[config.mk]
export PLATFORM = ihp-sg13g2
export DESIGN_NAME = adder_feeder
export DESIGN_NICKNAME = d
export VERILOG_FILES = /design/src/rtl/adder_pkg.sv /design/src/rtl/adder_feeder_fifo.sv /design/src/rtl/adder_feeder.sv
export SDC_FILE = /design/constraint.sdc
export NUM_CORES = 1
export LEC_CHECK = 0
export ABC_AREA = 1
export BUFFER_PORTS_ARGS = -buffer_cell sg13g2_buf_4
export CAP_MARGIN = 10
export CELL_PAD_IN_SITES_DETAIL_PLACEMENT = 0
export CELL_PAD_IN_SITES_GLOBAL_PLACEMENT = 1
export CORE_ASPECT_RATIO = 0.8
export CORE_MARGIN = 20
export CORE_UTILIZATION = 41
export DETAILED_ROUTE_END_ITERATION = 12
export PLACE_DENSITY_LB_ADDON = 0.25
export SYNTH_ARGS = -nofsm -noshare
export SYNTH_HDL_FRONTEND = slang
export SYNTH_SLANG_ARGS = --single-unit
[constraint.sdc]
create_clock -name clk -period 3 [get_ports clk]
set_input_delay 0.15 -clock clk [delete_from_list [all_inputs] [get_ports clk]]
set_output_delay 0.15 -clock clk [all_outputs]
set_load 0.01 [all_outputs]
[src/rtl/adder_pkg.sv]
// Shared helpers for the adder feeder: counter/pointer widths and the operand-slot index type.
package adder_pkg;

    localparam int SLOT_W = 8;
    typedef logic [SLOT_W-1:0] slot_idx_t;

    function automatic int credit_w(input int depth);
        return $clog2(depth + 1);
    endfunction

    function automatic int ptr_w(input int depth);
        return $clog2(depth);
    endfunction

endpackage

[src/rtl/adder_feeder_fifo.sv]
// Result FIFO: DEPTH x BITS, registered storage, head presented combinationally.
module adder_feeder_fifo
    import adder_pkg::*;
#(
    parameter int BITS  = 8,
    parameter int DEPTH = 4
) (
    input  logic            clk,
    input  logic            rst_n,
    input  logic            push_i,
    input  logic [BITS-1:0] data_i,
    input  logic            pop_i,
    output logic            empty_o,
    output logic            full_o,
    output logic [BITS-1:0] head_o
);

    localparam int PW = ptr_w(DEPTH);
    localparam int CW = credit_w(DEPTH);

    logic [BITS-1:0] mem_q [DEPTH];
    logic [PW-1:0]   wr_q, rd_q;
    logic [CW-1:0]   cnt_q;

    // Storage is cleared on reset so the head reads zero while empty.
    always_ff @(posedge clk or negedge rst_n) begin
        if (!rst_n) begin
            for (int i = 0; i < DEPTH; i++) mem_q[i] <= '0;
            wr_q  <= '0;
            rd_q  <= '0;
            cnt_q <= '0;
        end else begin
            if (push_i) begin
                mem_q[wr_q] <= data_i;
                wr_q        <= wr_q + 1'b1;
            end
            if (pop_i) rd_q <= rd_q + 1'b1;
            cnt_q <= cnt_q + CW'(push_i) - CW'(pop_i);
        end
    end

    assign empty_o = (cnt_q == '0);
    assign full_o  = (cnt_q == CW'(DEPTH));
    assign head_o  = mem_q[rd_q];

endmodule

[src/rtl/adder_feeder.sv]
// Packs NUM operand beats into one adder-tree issue and buffers the returned sums,
// using credits so the non-backpressurable tree can never overflow the result FIFO.
module adder_feeder
    import adder_pkg::*;
#(
    parameter int BITS  = 8,
    parameter int NUM   = 4,
    parameter int DEPTH = 4
) (
    input  logic                clk,
    input  logic                rst_n,
    input  logic                in_valid,
    input  logic [BITS-1:0]     in_data,
    input  logic                in_last,
    output logic                in_ready,
    output logic                add_valid,
    output logic [NUM*BITS-1:0] add_ops,
    input  logic                res_valid,
    input  logic [BITS-1:0]     res_data,
    output logic                o_valid,
    output logic [BITS-1:0]     o_data,
    input  logic                o_ready,
    output logic                err
);

    localparam int CW = credit_w(DEPTH);

    slot_idx_t           cnt_q, cnt_d;
    logic [NUM*BITS-1:0] buf_q, buf_d, ops_q, ops_d, beat_vec;
    logic                issue_q;
    logic [CW-1:0]       used_q, used_d, infl_q, infl_d;
    logic                err_q, err_d;
    logic                accept, complete, pop, push, fifo_empty, fifo_full;

    // used counts both groups still in the tree and sums waiting in the FIFO.
    assign in_ready = (used_q != CW'(DEPTH));
    assign accept   = in_valid & in_ready;
    assign complete = accept & ((cnt_q == slot_idx_t'(NUM - 1)) | in_last);
    assign pop      = o_valid & o_ready;
    assign push     = res_valid & (infl_q != '0) & (~fifo_full | pop);

    always_comb begin
        beat_vec = '0;
        for (int k = 0; k < NUM; k++)
            if (cnt_q == slot_idx_t'(k)) beat_vec[k*BITS +: BITS] = in_data;
        cnt_d = cnt_q;
        buf_d = buf_q;
        ops_d = ops_q;
        if (accept) begin
            if (complete) begin
                // Slots above the closing beat are still zero from the last clear.
                cnt_d = '0;
                buf_d = '0;
                ops_d = buf_q | beat_vec;
            end else begin
                cnt_d = cnt_q + 1'b1;
                buf_d = buf_q | beat_vec;
            end
        end
        used_d = used_q + CW'(complete) - CW'(pop);
        infl_d = infl_q + CW'(issue_q) - CW'(push);
        err_d  = err_q | (res_valid & (infl_q == '0));
    end

    always_ff @(posedge clk or negedge rst_n) begin
        if (!rst_n) begin
            cnt_q   <= '0;
            buf_q   <= '0;
            ops_q   <= '0;
            issue_q <= 1'b0;
            used_q  <= '0;
            infl_q  <= '0;
            err_q   <= 1'b0;
        end else begin
            cnt_q   <= cnt_d;
            buf_q   <= buf_d;
            ops_q   <= ops_d;
            issue_q <= complete;
            used_q  <= used_d;
            infl_q  <= infl_d;
            err_q   <= err_d;
        end
    end

    adder_feeder_fifo #(.BITS(BITS), .DEPTH(DEPTH)) u_fifo (
        .clk    (clk),
        .rst_n  (rst_n),
        .push_i (push),
        .data_i (res_data),
        .pop_i  (pop),
        .empty_o(fifo_empty),
        .full_o (fifo_full),
        .head_o (o_data)
    );

    assign add_valid = issue_q;
    assign add_ops   = ops_q;
    assign o_valid   = ~fifo_empty;
    assign err       = err_q;

endmodule

==> results of run 1 <==
==> critical path: cells and delay by family, from the launching register on <==
family / cells / cell delay, ps
buf+inv: 5 / 870
simple gates: 4 / 270
flops: 1 / 220
compound gates: 1 / 90
==> through the flow <==
| stage | setup slack (ps) | power [mW] |
|---|---|---|
| 2_1_floorplan | 2010 | 4.07 |
| 6_report | 1410 | 6.89 |
| 4_1_cts | 1410 | 6.95 |
| 3_3_place_gp | 1520 | 4.70 |
| 5_1_grt | 1270 | 7.24 |
| 3_5_place_dp | 1430 | 4.73 |
==> cells by family (layout without fill, tap and decap cells) <==
group,count (synthesis),count (layout),synth area share
and+or+nand+nor,187,187,0.157
AOI/OAI and AO/OA,154,154,0.148
DFF,119,119,0.612
buffers and inverters,61,211,0.0577
xor gates and xnor gates,16,16,0.0244
==> sequential cells by signal (all words and copies together), names as in the netlist <==
signal        count
add_ops          32
buf_q            32
u_fifo.mem_q     32
cnt_q             8
infl_q            3
u_fifo.cnt_q      3
used_q            3
u_fifo.rd_q       2
u_fifo.wr_q       2
add_valid         1
err               1
==> area by class of cell <==
| type | instances | area, µm² | area share |
|---|---|---|---|
| clock buffer | 49 | 1500 | 0.124 |
| clock inverter | 9 | 49.0 | 0.00405 |
| inverter | 34 | 210 | 0.0174 |
| multi-input combinational | 357 | 3140 | 0.260 |
| sequential | 119 | 5830 | 0.482 |
| timing repair buffer | 119 | 1360 | 0.113 |
==> metal layers <==
metal	vias up	track usage
Metal5	-	0
Metal4	0	0
Metal3	21	0.119
Metal2	1912	0.152
Metal1	2184	-
==> report_power, final <==
group / internal (mW) / switching (mW)
sequential: 2.99 / 0.224
clock: 1.59 / 0.608
combinational: 0.669 / 0.813
total: 5.24 / 1.64
==> path summary, 6_finish.rpt <==
kind	startpoint	end
min in group asynchronous	rst_n	u_fifo.mem_q[14]
worst max-delay path	used_q[0]	buf_q[2]
max in group asynchronous	rst_n	add_ops[4]
worst min-delay path	res_data[2]	u_fifo.mem_q[10]
worst max register to register	used_q[0]	buf_q[2]
worst min register to register	err	err
==> placed cells by master, fill, tap and decap left out <==
cell / netlist / routed
dfrbpq_1: 119 / 119
a21oi_1: 77 / 77
nor2_1: 69 / 69
o21ai_1: 69 / 69
nand2_1: 66 / 66
buf_4: 8 / 65
buf_1: 4 / 51
inv_1: 30 / 39
buf_8: 4 / 33
buf_16: 0 / 16
nand3_1: 14 / 14
xnor2_1: 13 / 13
nor3_1: 13 / 13
nand2_2: 9 / 9
a22oi_1: 8 / 8
nor2_2: 5 / 5
xor2_1: 3 / 3
nand2b_1: 3 / 3
dlygate4sd3_1: 0 / 3
inv_4: 2 / 2
nand2b_2: 2 / 2
nand4_1: 2 / 2
nor2b_2: 1 / 1
inv_2: 1 / 1
inv_8: 1 / 1
nor2b_1: 1 / 1
and3_1: 1 / 1
and2_1: 1 / 1
==> impl_metrics.yaml, run 1 <==
synth:
  synth-main-ff-cell: "dfrbpq_1"
  synth_fp_nets: 559
  synth_top_cells_by_area: "dfrbpq_1, a21oi_1, o21ai_1"
  synth_top_area_cell: "dfrbpq_1"
  ys_top_cells_by_count: "dfrbpq_1, a21oi_1, nor2_1, o21ai_1, nand2_1"
  synth_top_area_frac: 0.612
  yosysWarnings: 1
  syn_inst: 537
  ys_ff_latch: 119
  ys_types: 27
  ys_seq_area_frac: 0.612
  synth.avg_cell_area_um2: 17.7
  synth_area_mm2: 0.00952
  yosysMostFrequentCell: "dfrbpq_1"
clock_network:
  clkSinkCount: 119
  cts_resized: 0
  worstSkewPairLatency_ps: 360
  cts_buffer_depth: 3
  clkSlewWorstSetupHoldPaths_ps: 20
  htree_num_levels: 5
  postCtsSetupBuffers: 0
  cts_root_buf: "buf_8"
  cts_tree: "done"
  ctsHoldBuffers: 3
  cts_buffers: 49
routing:
  postRouteAntennaNets: 0
  drc: 0
  drtPass1Iterations: 4
  dr.max_layer_used: "Metal4"
  via_count: 4117
  wl_um: 17700
  wl_metal3_um: 8850
  wl_per_cell_um: 25.7
  wl_metal2_um: 8680
  drt_iter0_markers: 151
  vias_per_cell: 5.99
  route.metal4.wl_um: 147
critical_path:
  start_kind: "register"
  r2r_cells: 10
  worst-r2r-setup-slack_ps: 1410
  endpoint_kind: "register"
  max_stage_delay_ps: 220
  required_ps: 3240
  worstPathCellList: "nor2_2 > nand2_1 > nand2_2 > inv_2 > buf_1 > buf_1 > buf_1 > buf_1 > o21ai_1 > nor2_1"
  critPathMaxFanout: 8
  slowest_stage: "dfrbpq_1"
  critPathKind: "register to register"
  cpMostUsedCell: "buf_1"
  worstPathArrival_ps: 1820
placed_design:
  dpl.hpwl_um: 13400
  place_area_mm2: 0.0105
  dpl.cell_count: 626
  gp_congestion: 0.507
  io_buffers: 65
sta:
  slew_violations: 0
  hold_slack_ps: 26.5
  period_share: 0.528
  maxSlewHeadroom: 0.903
  finClkSkew_ps: 5.40
  rsz0062_at_grt: "no"
  setup_viol: 0
  worst_pin_slew_ps: 244
  drv_fanout: 1
  hold_viol: 0
  setup_tns_ps: 0
  fmax_ghz: 0.631
  fin_crit_ps: 1590
floorplanning:
  die_w_um: 210
  coreArea_mm2: 0.0225
  die_area_mm2: 0.0371
  die_height_um: 176
  initial_core_util: 0.424
  n_tap_cell: 0
  num_rows: 35
  ios: 66
cells_and_area:
  n_antenna_cell: 0
  area_growth_pct: 27.1
  fin_util: 0.538
  drive_gt1_frac: 0.197
  design_area_mm2: 0.0121
  nNetsFinal: 702
  num-fill-cells: 1234
  fin_cells: 687
global_routing:
  grt-ovfl-total: 0
  grt_max_degree: 17
  first_global_vias: 4510
  grtUsageTotal: 0.0669
  antenna_found_initial: 0
  grt_first_pass_wirelength_um: 28900
power_and_ir_drop:
  total_leakage_power_nw: 739
  max-vdd-ir-drop_v: 0.00618
  power_density_mw_per_mm2: 569
run:
  cap_violations: 0
worst_hold_path:
  hold_class: "input port to register"
  hold_depth: 3
status:
  status: "finished, violations left"
  failed_checks: "fanout limit"
Note: power is estimated with default switching activity, not from simulation.
==> run 2, diff against run 1 <==
==> constraint.sdc (replaced) <==
create_clock -name clk -period 1.3 [get_ports clk]
set_input_delay 0.065 -clock clk [delete_from_list [all_inputs] [get_ports clk]]
set_output_delay 0.065 -clock clk [all_outputs]
set_load 0.01 [all_outputs]
==> run 2 against run 1 <==
Compared with the run above: the run still ends with fanout limit unresolved; sequential cell count did not move; final cell count up 4.9%; combinational power grew 140%; critical path depth increased by 1; count of clock-buffer cells in the layout is the same; first-iteration DRC count is 13% higher; clock skew rose by 4.6 ps.
==> impl_metrics.yaml, run 2 (synthesized netlist as in run 1, its figures left out) <==
status:
  status: "finished, violations left"
  failed_checks: "fanout limit"
critical_path:
  endpoint_kind: "register"
  worstPathCellList: "nor2_2 > nand2_1 > nor2b_2 > nand2_2 > nand2_2 > nand2_2 > inv_8 > buf_8 > buf_2 > nor2_1 > a21oi_1"
  worstPathArrival_ps: 1420
  cpMostUsedCell: "nand2_2"
  max_stage_delay_ps: 190
  cp_top_family: "simple AND/OR/NAND/NOR gates"
  cp.buffers_inverters: 3
  start_kind: "register"
  required_ps: 1530
  critPathKind: "register to register"
  critPathMaxFanout: 8
  slowest_stage: "dfrbpq_1"
routing:
  route.metal4.wl_um: 189
  wl_metal3_um: 9090
  drt_iter0_markers: 171
  via_count: 4240
  drc: 0
  postRouteAntennaNets: 0
  vias_per_cell: 5.88
  wl_per_cell_um: 26.2
  drtPass1Iterations: 4
  wl_metal2_um: 9580
  wl_um: 18900
sta:
  hold_viol: 0
  worst_pin_slew_ps: 242
  fin_crit_ps: 1190
  slew_violations: 0
  setup_tns_ps: 0
  setup_viol: 0
  fmax_ghz: 0.843
  drv_fanout: 1
  finClkSkew_ps: 9.98
  maxSlewHeadroom: 0.904
  rsz0062_at_grt: "no"
  period_share: 0.913
cells_and_area:
  n_antenna_cell: 0
  fin_util: 0.559
  drive_gt1_frac: 0.212
  layout_common_cells: "dfrbpq_1, a21oi_1, nor2_1, o21ai_1, buf_4"
  nNetsFinal: 736
  area_growth_pct: 32.1
  final_common_cell: "dfrbpq_1"
clock_network:
  clkSlewWorstSetupHoldPaths_ps: 20
  cts_buffers: 49
  htree_num_levels: 5
  clkSinkCount: 119
  cts_buffer_depth: 3
  worstSkewPairLatency_ps: 370
  cts_root_buf: "buf_8"
  cts_tree: "done"
placed_design:
  gp_congestion: 0.509
  dpl.hpwl_um: 13900
  io_buffers: 65
global_routing:
  grt-ovfl-total: 0
  grtUsageTotal: 0.0699
  antenna_found_initial: 0
  grt_first_pass_wirelength_um: 29900
  first_global_vias: 4592
  grt_max_degree: 17
floorplanning:
  die_w_um: 210
  die_height_um: 176
  num_rows: 35
  n_tap_cell: 0
  initial_core_util: 0.424
  die_area_mm2: 0.0371
  coreArea_mm2: 0.0225
  ios: 66
power_and_ir_drop:
  max-vdd-ir-drop_v: 0.00887
  power_density_mw_per_mm2: 1280
  total_leakage_power_nw: 722
run:
  cap_violations: 0
worst_hold_path:
  hold_class: "input port to register"
## run 2: cell count changes in the layout (fill, tap and decap cells not counted)
cell,change
buf_2,+13
dlygate4sd3_1,+17
buf_8,+2
nand2_1,-1
buf_4,+2
nand2_2,+1
## run 2: area by class of cell
cell class,instances,area [µm²]
Multi-Input combinational cell,357,3150
Inverter,34,210
Clock buffer,49,1500
Fill cell,1203,9910
Clock inverter,9,49.0
Timing Repair Buffer,153,1830
Sequential cell,119,5830
## run 2: final timing paths
kind | from | to | slack [ps] | depth (start not counted)
max | cnt_q[2] | add_ops[15] | 110 | 11
min | in_last | cnt_q[7] | 100 | 6
max reg2reg | cnt_q[2] | add_ops[15] | 110 | 11
min reg2reg | u_fifo.mem_q[10] | u_fifo.mem_q[10] | 290 | 2
max in group asynchronous | rst_n | add_ops[6] | 530 | 4
min in group asynchronous | rst_n | u_fifo.mem_q[30] | 280 | 2
## run 2: worst register-to-register path: stages (launching register included)
cell and delay, ps:
dfrbpq_1 190, nor2_2 60, nand2_1 70, nor2b_2 90, nand2_2 80, nand2_2 40
nand2_2 130, inv_8 70, buf_8 90, buf_2 110, nor2_1 50, a21oi_1 80
## run 2: what timing repair did
item | CTS | global route
hold endpoints to repair | 90 | 0
endpoints found under the setup margin | 0 | 35
hold buffers | 20 | 0
resized for setup | 0 | 8
setup buffers | 0 | 0
## run 2: stage by stage
stage / worst slack, ps / hold WS [ps] / area (µm²) / power, mW / std cells
after floorplan: 308 / 162 / 9520 / 9.39 / 537
after global placement: 109 / 248 / 10700 / 10.9 / 643
after detailed placement: 54.0 / 253 / 10700 / 11.0 / 643
after CTS: 31.1 / 83.9 / 12600 / 16.2 / 721
after global routing: 1.77 / 93.5 / 12600 / 16.9 / 721
final: 113 / 97.3 / 12600 / 16.1 / 721
## run 2: per-layer routing
metal	vias up	share of wire	track usage
Metal1	2250	-	-
Metal2	1945	0.51	0.162
Metal3	45	0.48	0.122
Metal4	0	0.010	0
Metal5	-	0	0
## run 2: power breakdown
group | switching [mW] | internal (mW) | total [mW]
Combinational | 1.94 | 1.64 | 3.58
Clock | 1.46 | 3.66 | 5.12
Sequential | 0.537 | 6.90 | 7.44
==> run 3, diff against run 2 <==
--- a/config.mk
+++ b/config.mk
@@ -12,7 +12,7 @@
 export CELL_PAD_IN_SITES_GLOBAL_PLACEMENT = 1
 export CORE_ASPECT_RATIO = 0.8
 export CORE_MARGIN = 20
-export CORE_UTILIZATION = 41
+export CORE_UTILIZATION = 42
 export DETAILED_ROUTE_END_ITERATION = 12
 export PLACE_DENSITY_LB_ADDON = 0.25
 export SYNTH_ARGS = -nofsm -noshare
==> run 3 against run 2 <==
Compared with the run above: the flow still finishes with violations (fanout limit); non-clock buffer count down 1; sequential cell count unchanged; setup slack worse by 1.8 ps; critical path type unchanged; clock skew down 3.5 ps.
==> impl_metrics.yaml, run 3 (synthesized netlist as in run 1, its figures left out) <==
status:
  status: "finished, violations left"
  failed_checks: "fanout limit"
cells_and_area:
  layout_common_cells: "dfrbpq_1, a21oi_1, buf_4"
  drive_gt1_frac: 0.217
  nNetsFinal: 735
  num-fill-cells: 1123
  design_area_mm2: 0.0126
  area_growth_pct: 32.2
  final-seq-area_mm2: 0.00583
  n_antenna_cell: 0
  final_common_cell: "dfrbpq_1"
  multi_input_area_mm2: 0.00315
  fin_cells: 720
  fin_util: 0.583
routing:
  wl_per_cell_um: 26.0
  via_count: 4347
  drtPass1Iterations: 4
  drt_iter0_markers: 140
  vias_per_cell: 6.04
  postRouteAntennaNets: 0
  wl_um: 18700
  drc: 0
sta:
  hold_viol: 0
  drv_fanout: 1
  hold_slack_ps: 152
  maxSlewHeadroom: 0.906
  period_share: 0.914
  fin_crit_ps: 1190
  finClkSkew_ps: 6.51
  slew_violations: 0
  setup_viol: 0
  worst_pin_slew_ps: 237
  fmax_ghz: 0.841
clock_network:
  cts_buffers: 49
  cts_root_buf: "buf_8"
  clkSinkCount: 119
  clkSlewWorstSetupHoldPaths_ps: 20
  cts_tree: "done"
  htree_num_levels: 5
  worstSkewPairLatency_ps: 360
  cts_buffer_depth: 3
placed_design:
  gp_congestion: 0.498
  dpl.cell_count: 640
  io_buffers: 65
  place_area_mm2: 0.0107
  dpl.hpwl_um: 13600
floorplanning:
  initial_core_util: 0.441
  n_tap_cell: 0
  die_height_um: 175
  die_area_mm2: 0.0364
  num_rows: 34
  ios: 66
  die_w_um: 208
  coreArea_mm2: 0.0216
global_routing:
  grtUsageTotal: 0.0709
  first_global_vias: 4712
  antenna_found_initial: 0
  grt_max_degree: 17
  grt-ovfl-total: 0
  grt_first_pass_wirelength_um: 30000
run:
  cap_violations: 0
critical_path:
  slowest_stage: "dfrbpq_1"
  start_kind: "register"
  critPathMaxFanout: 6
  worstPathArrival_ps: 1430
  r2r_cells: 8
  cp_top_family: "simple AND/OR/NAND/NOR gates"
  cp.buffers_inverters: 0
  cp-startpoint: "u_fifo.cnt_q[1]"
  r2r-end: "u_fifo.cnt_q[2]"
  worstPathCellList: "nor2_2 > nand2b_2 > nand2_2 > nor2_1 > a21oi_1 > nor2_1 > a21oi_1 > xnor2_1"
  regToRegStartpoint: "u_fifo.cnt_q[1]"
  worst-r2r-setup-slack_ps: 110
  required_ps: 1540
  critPathKind: "register to register"
  max_stage_delay_ps: 230
  endpoint_kind: "register"
worst_hold_path:
  hold_class: "input port to register"
  hold_depth: 6
  hold_end: "cnt_q[7]"
  worstHoldStart: "in_last"
power_and_ir_drop:
  power_density_mw_per_mm2: 1280
  total_leakage_power_nw: 666
  max-vdd-ir-drop_v: 0.0295
  power.total_mw: 16.1
==> run 3: how the worst max path moves through the flow <==
stage | endpoint | slack, ps | cells past startpoint
final | u_fifo.cnt_q[2] | 110 | 8
after CTS | buf_q[26] | 20 | 8
after detailed placement | cnt_q[7] | 40 | 9
after global routing | add_ops[5] | -6 | 10
after global placement | buf_q[26] | 70 | 8
after floorplan | used_q[1] | 310 | 9
==> run 3: final cells by class <==
type,instances,share of cell area
flip-flops and latches,119,0.463
multi-input cells,357,0.250
repair buffers,152,0.147
clock buffers,49,0.119
inverters,34,0.0167
clock inverters,9,0.00389
==> run 3: per-stage QoR <==
stage               worst slack [ps]  TNS, ps
finish                           111        0
global route                   -6.43    -8.41
CTS                             19.5        0
detailed placement              43.0        0
global placement                67.7        0
floorplan                        308        0
==> run 3: power breakdown <==
group	internal (mW)	switching [mW]	total, mW
Combinational	1.66	1.95	3.62
Sequential	6.90	0.537	7.44
Clock	3.66	1.42	5.08
Total	12.2	3.92	16.1
==> run 3: what timing repair did <==
action | in CTS | in global routing
setup endpoints to repair | 0 | 44
setup buffers | 0 | 2
hold endpoints to repair | 92 | 0
resized for setup | 0 | 10
hold buffers | 20 | 0
==> run 3: worst register-to-register path, delay by kind of cell, from the launching register on <==
kind             cells  stage delay [ps]
AND/OR/NAND/NOR      5              520
flip-flops           1              230
AO/OA/AOI/OAI        2              200
XOR/XNOR             1              110
==> run 3: metal layers <==
layer / vias up / GRT usage / wire, µm
Metal1: 2245 / - / -
Metal2: 2054 / 0.161 / 9300
Metal3: 48 / 0.124 / 9030
Metal4: 0 / 0.00169 / 383
Metal5: - / 0 / 0
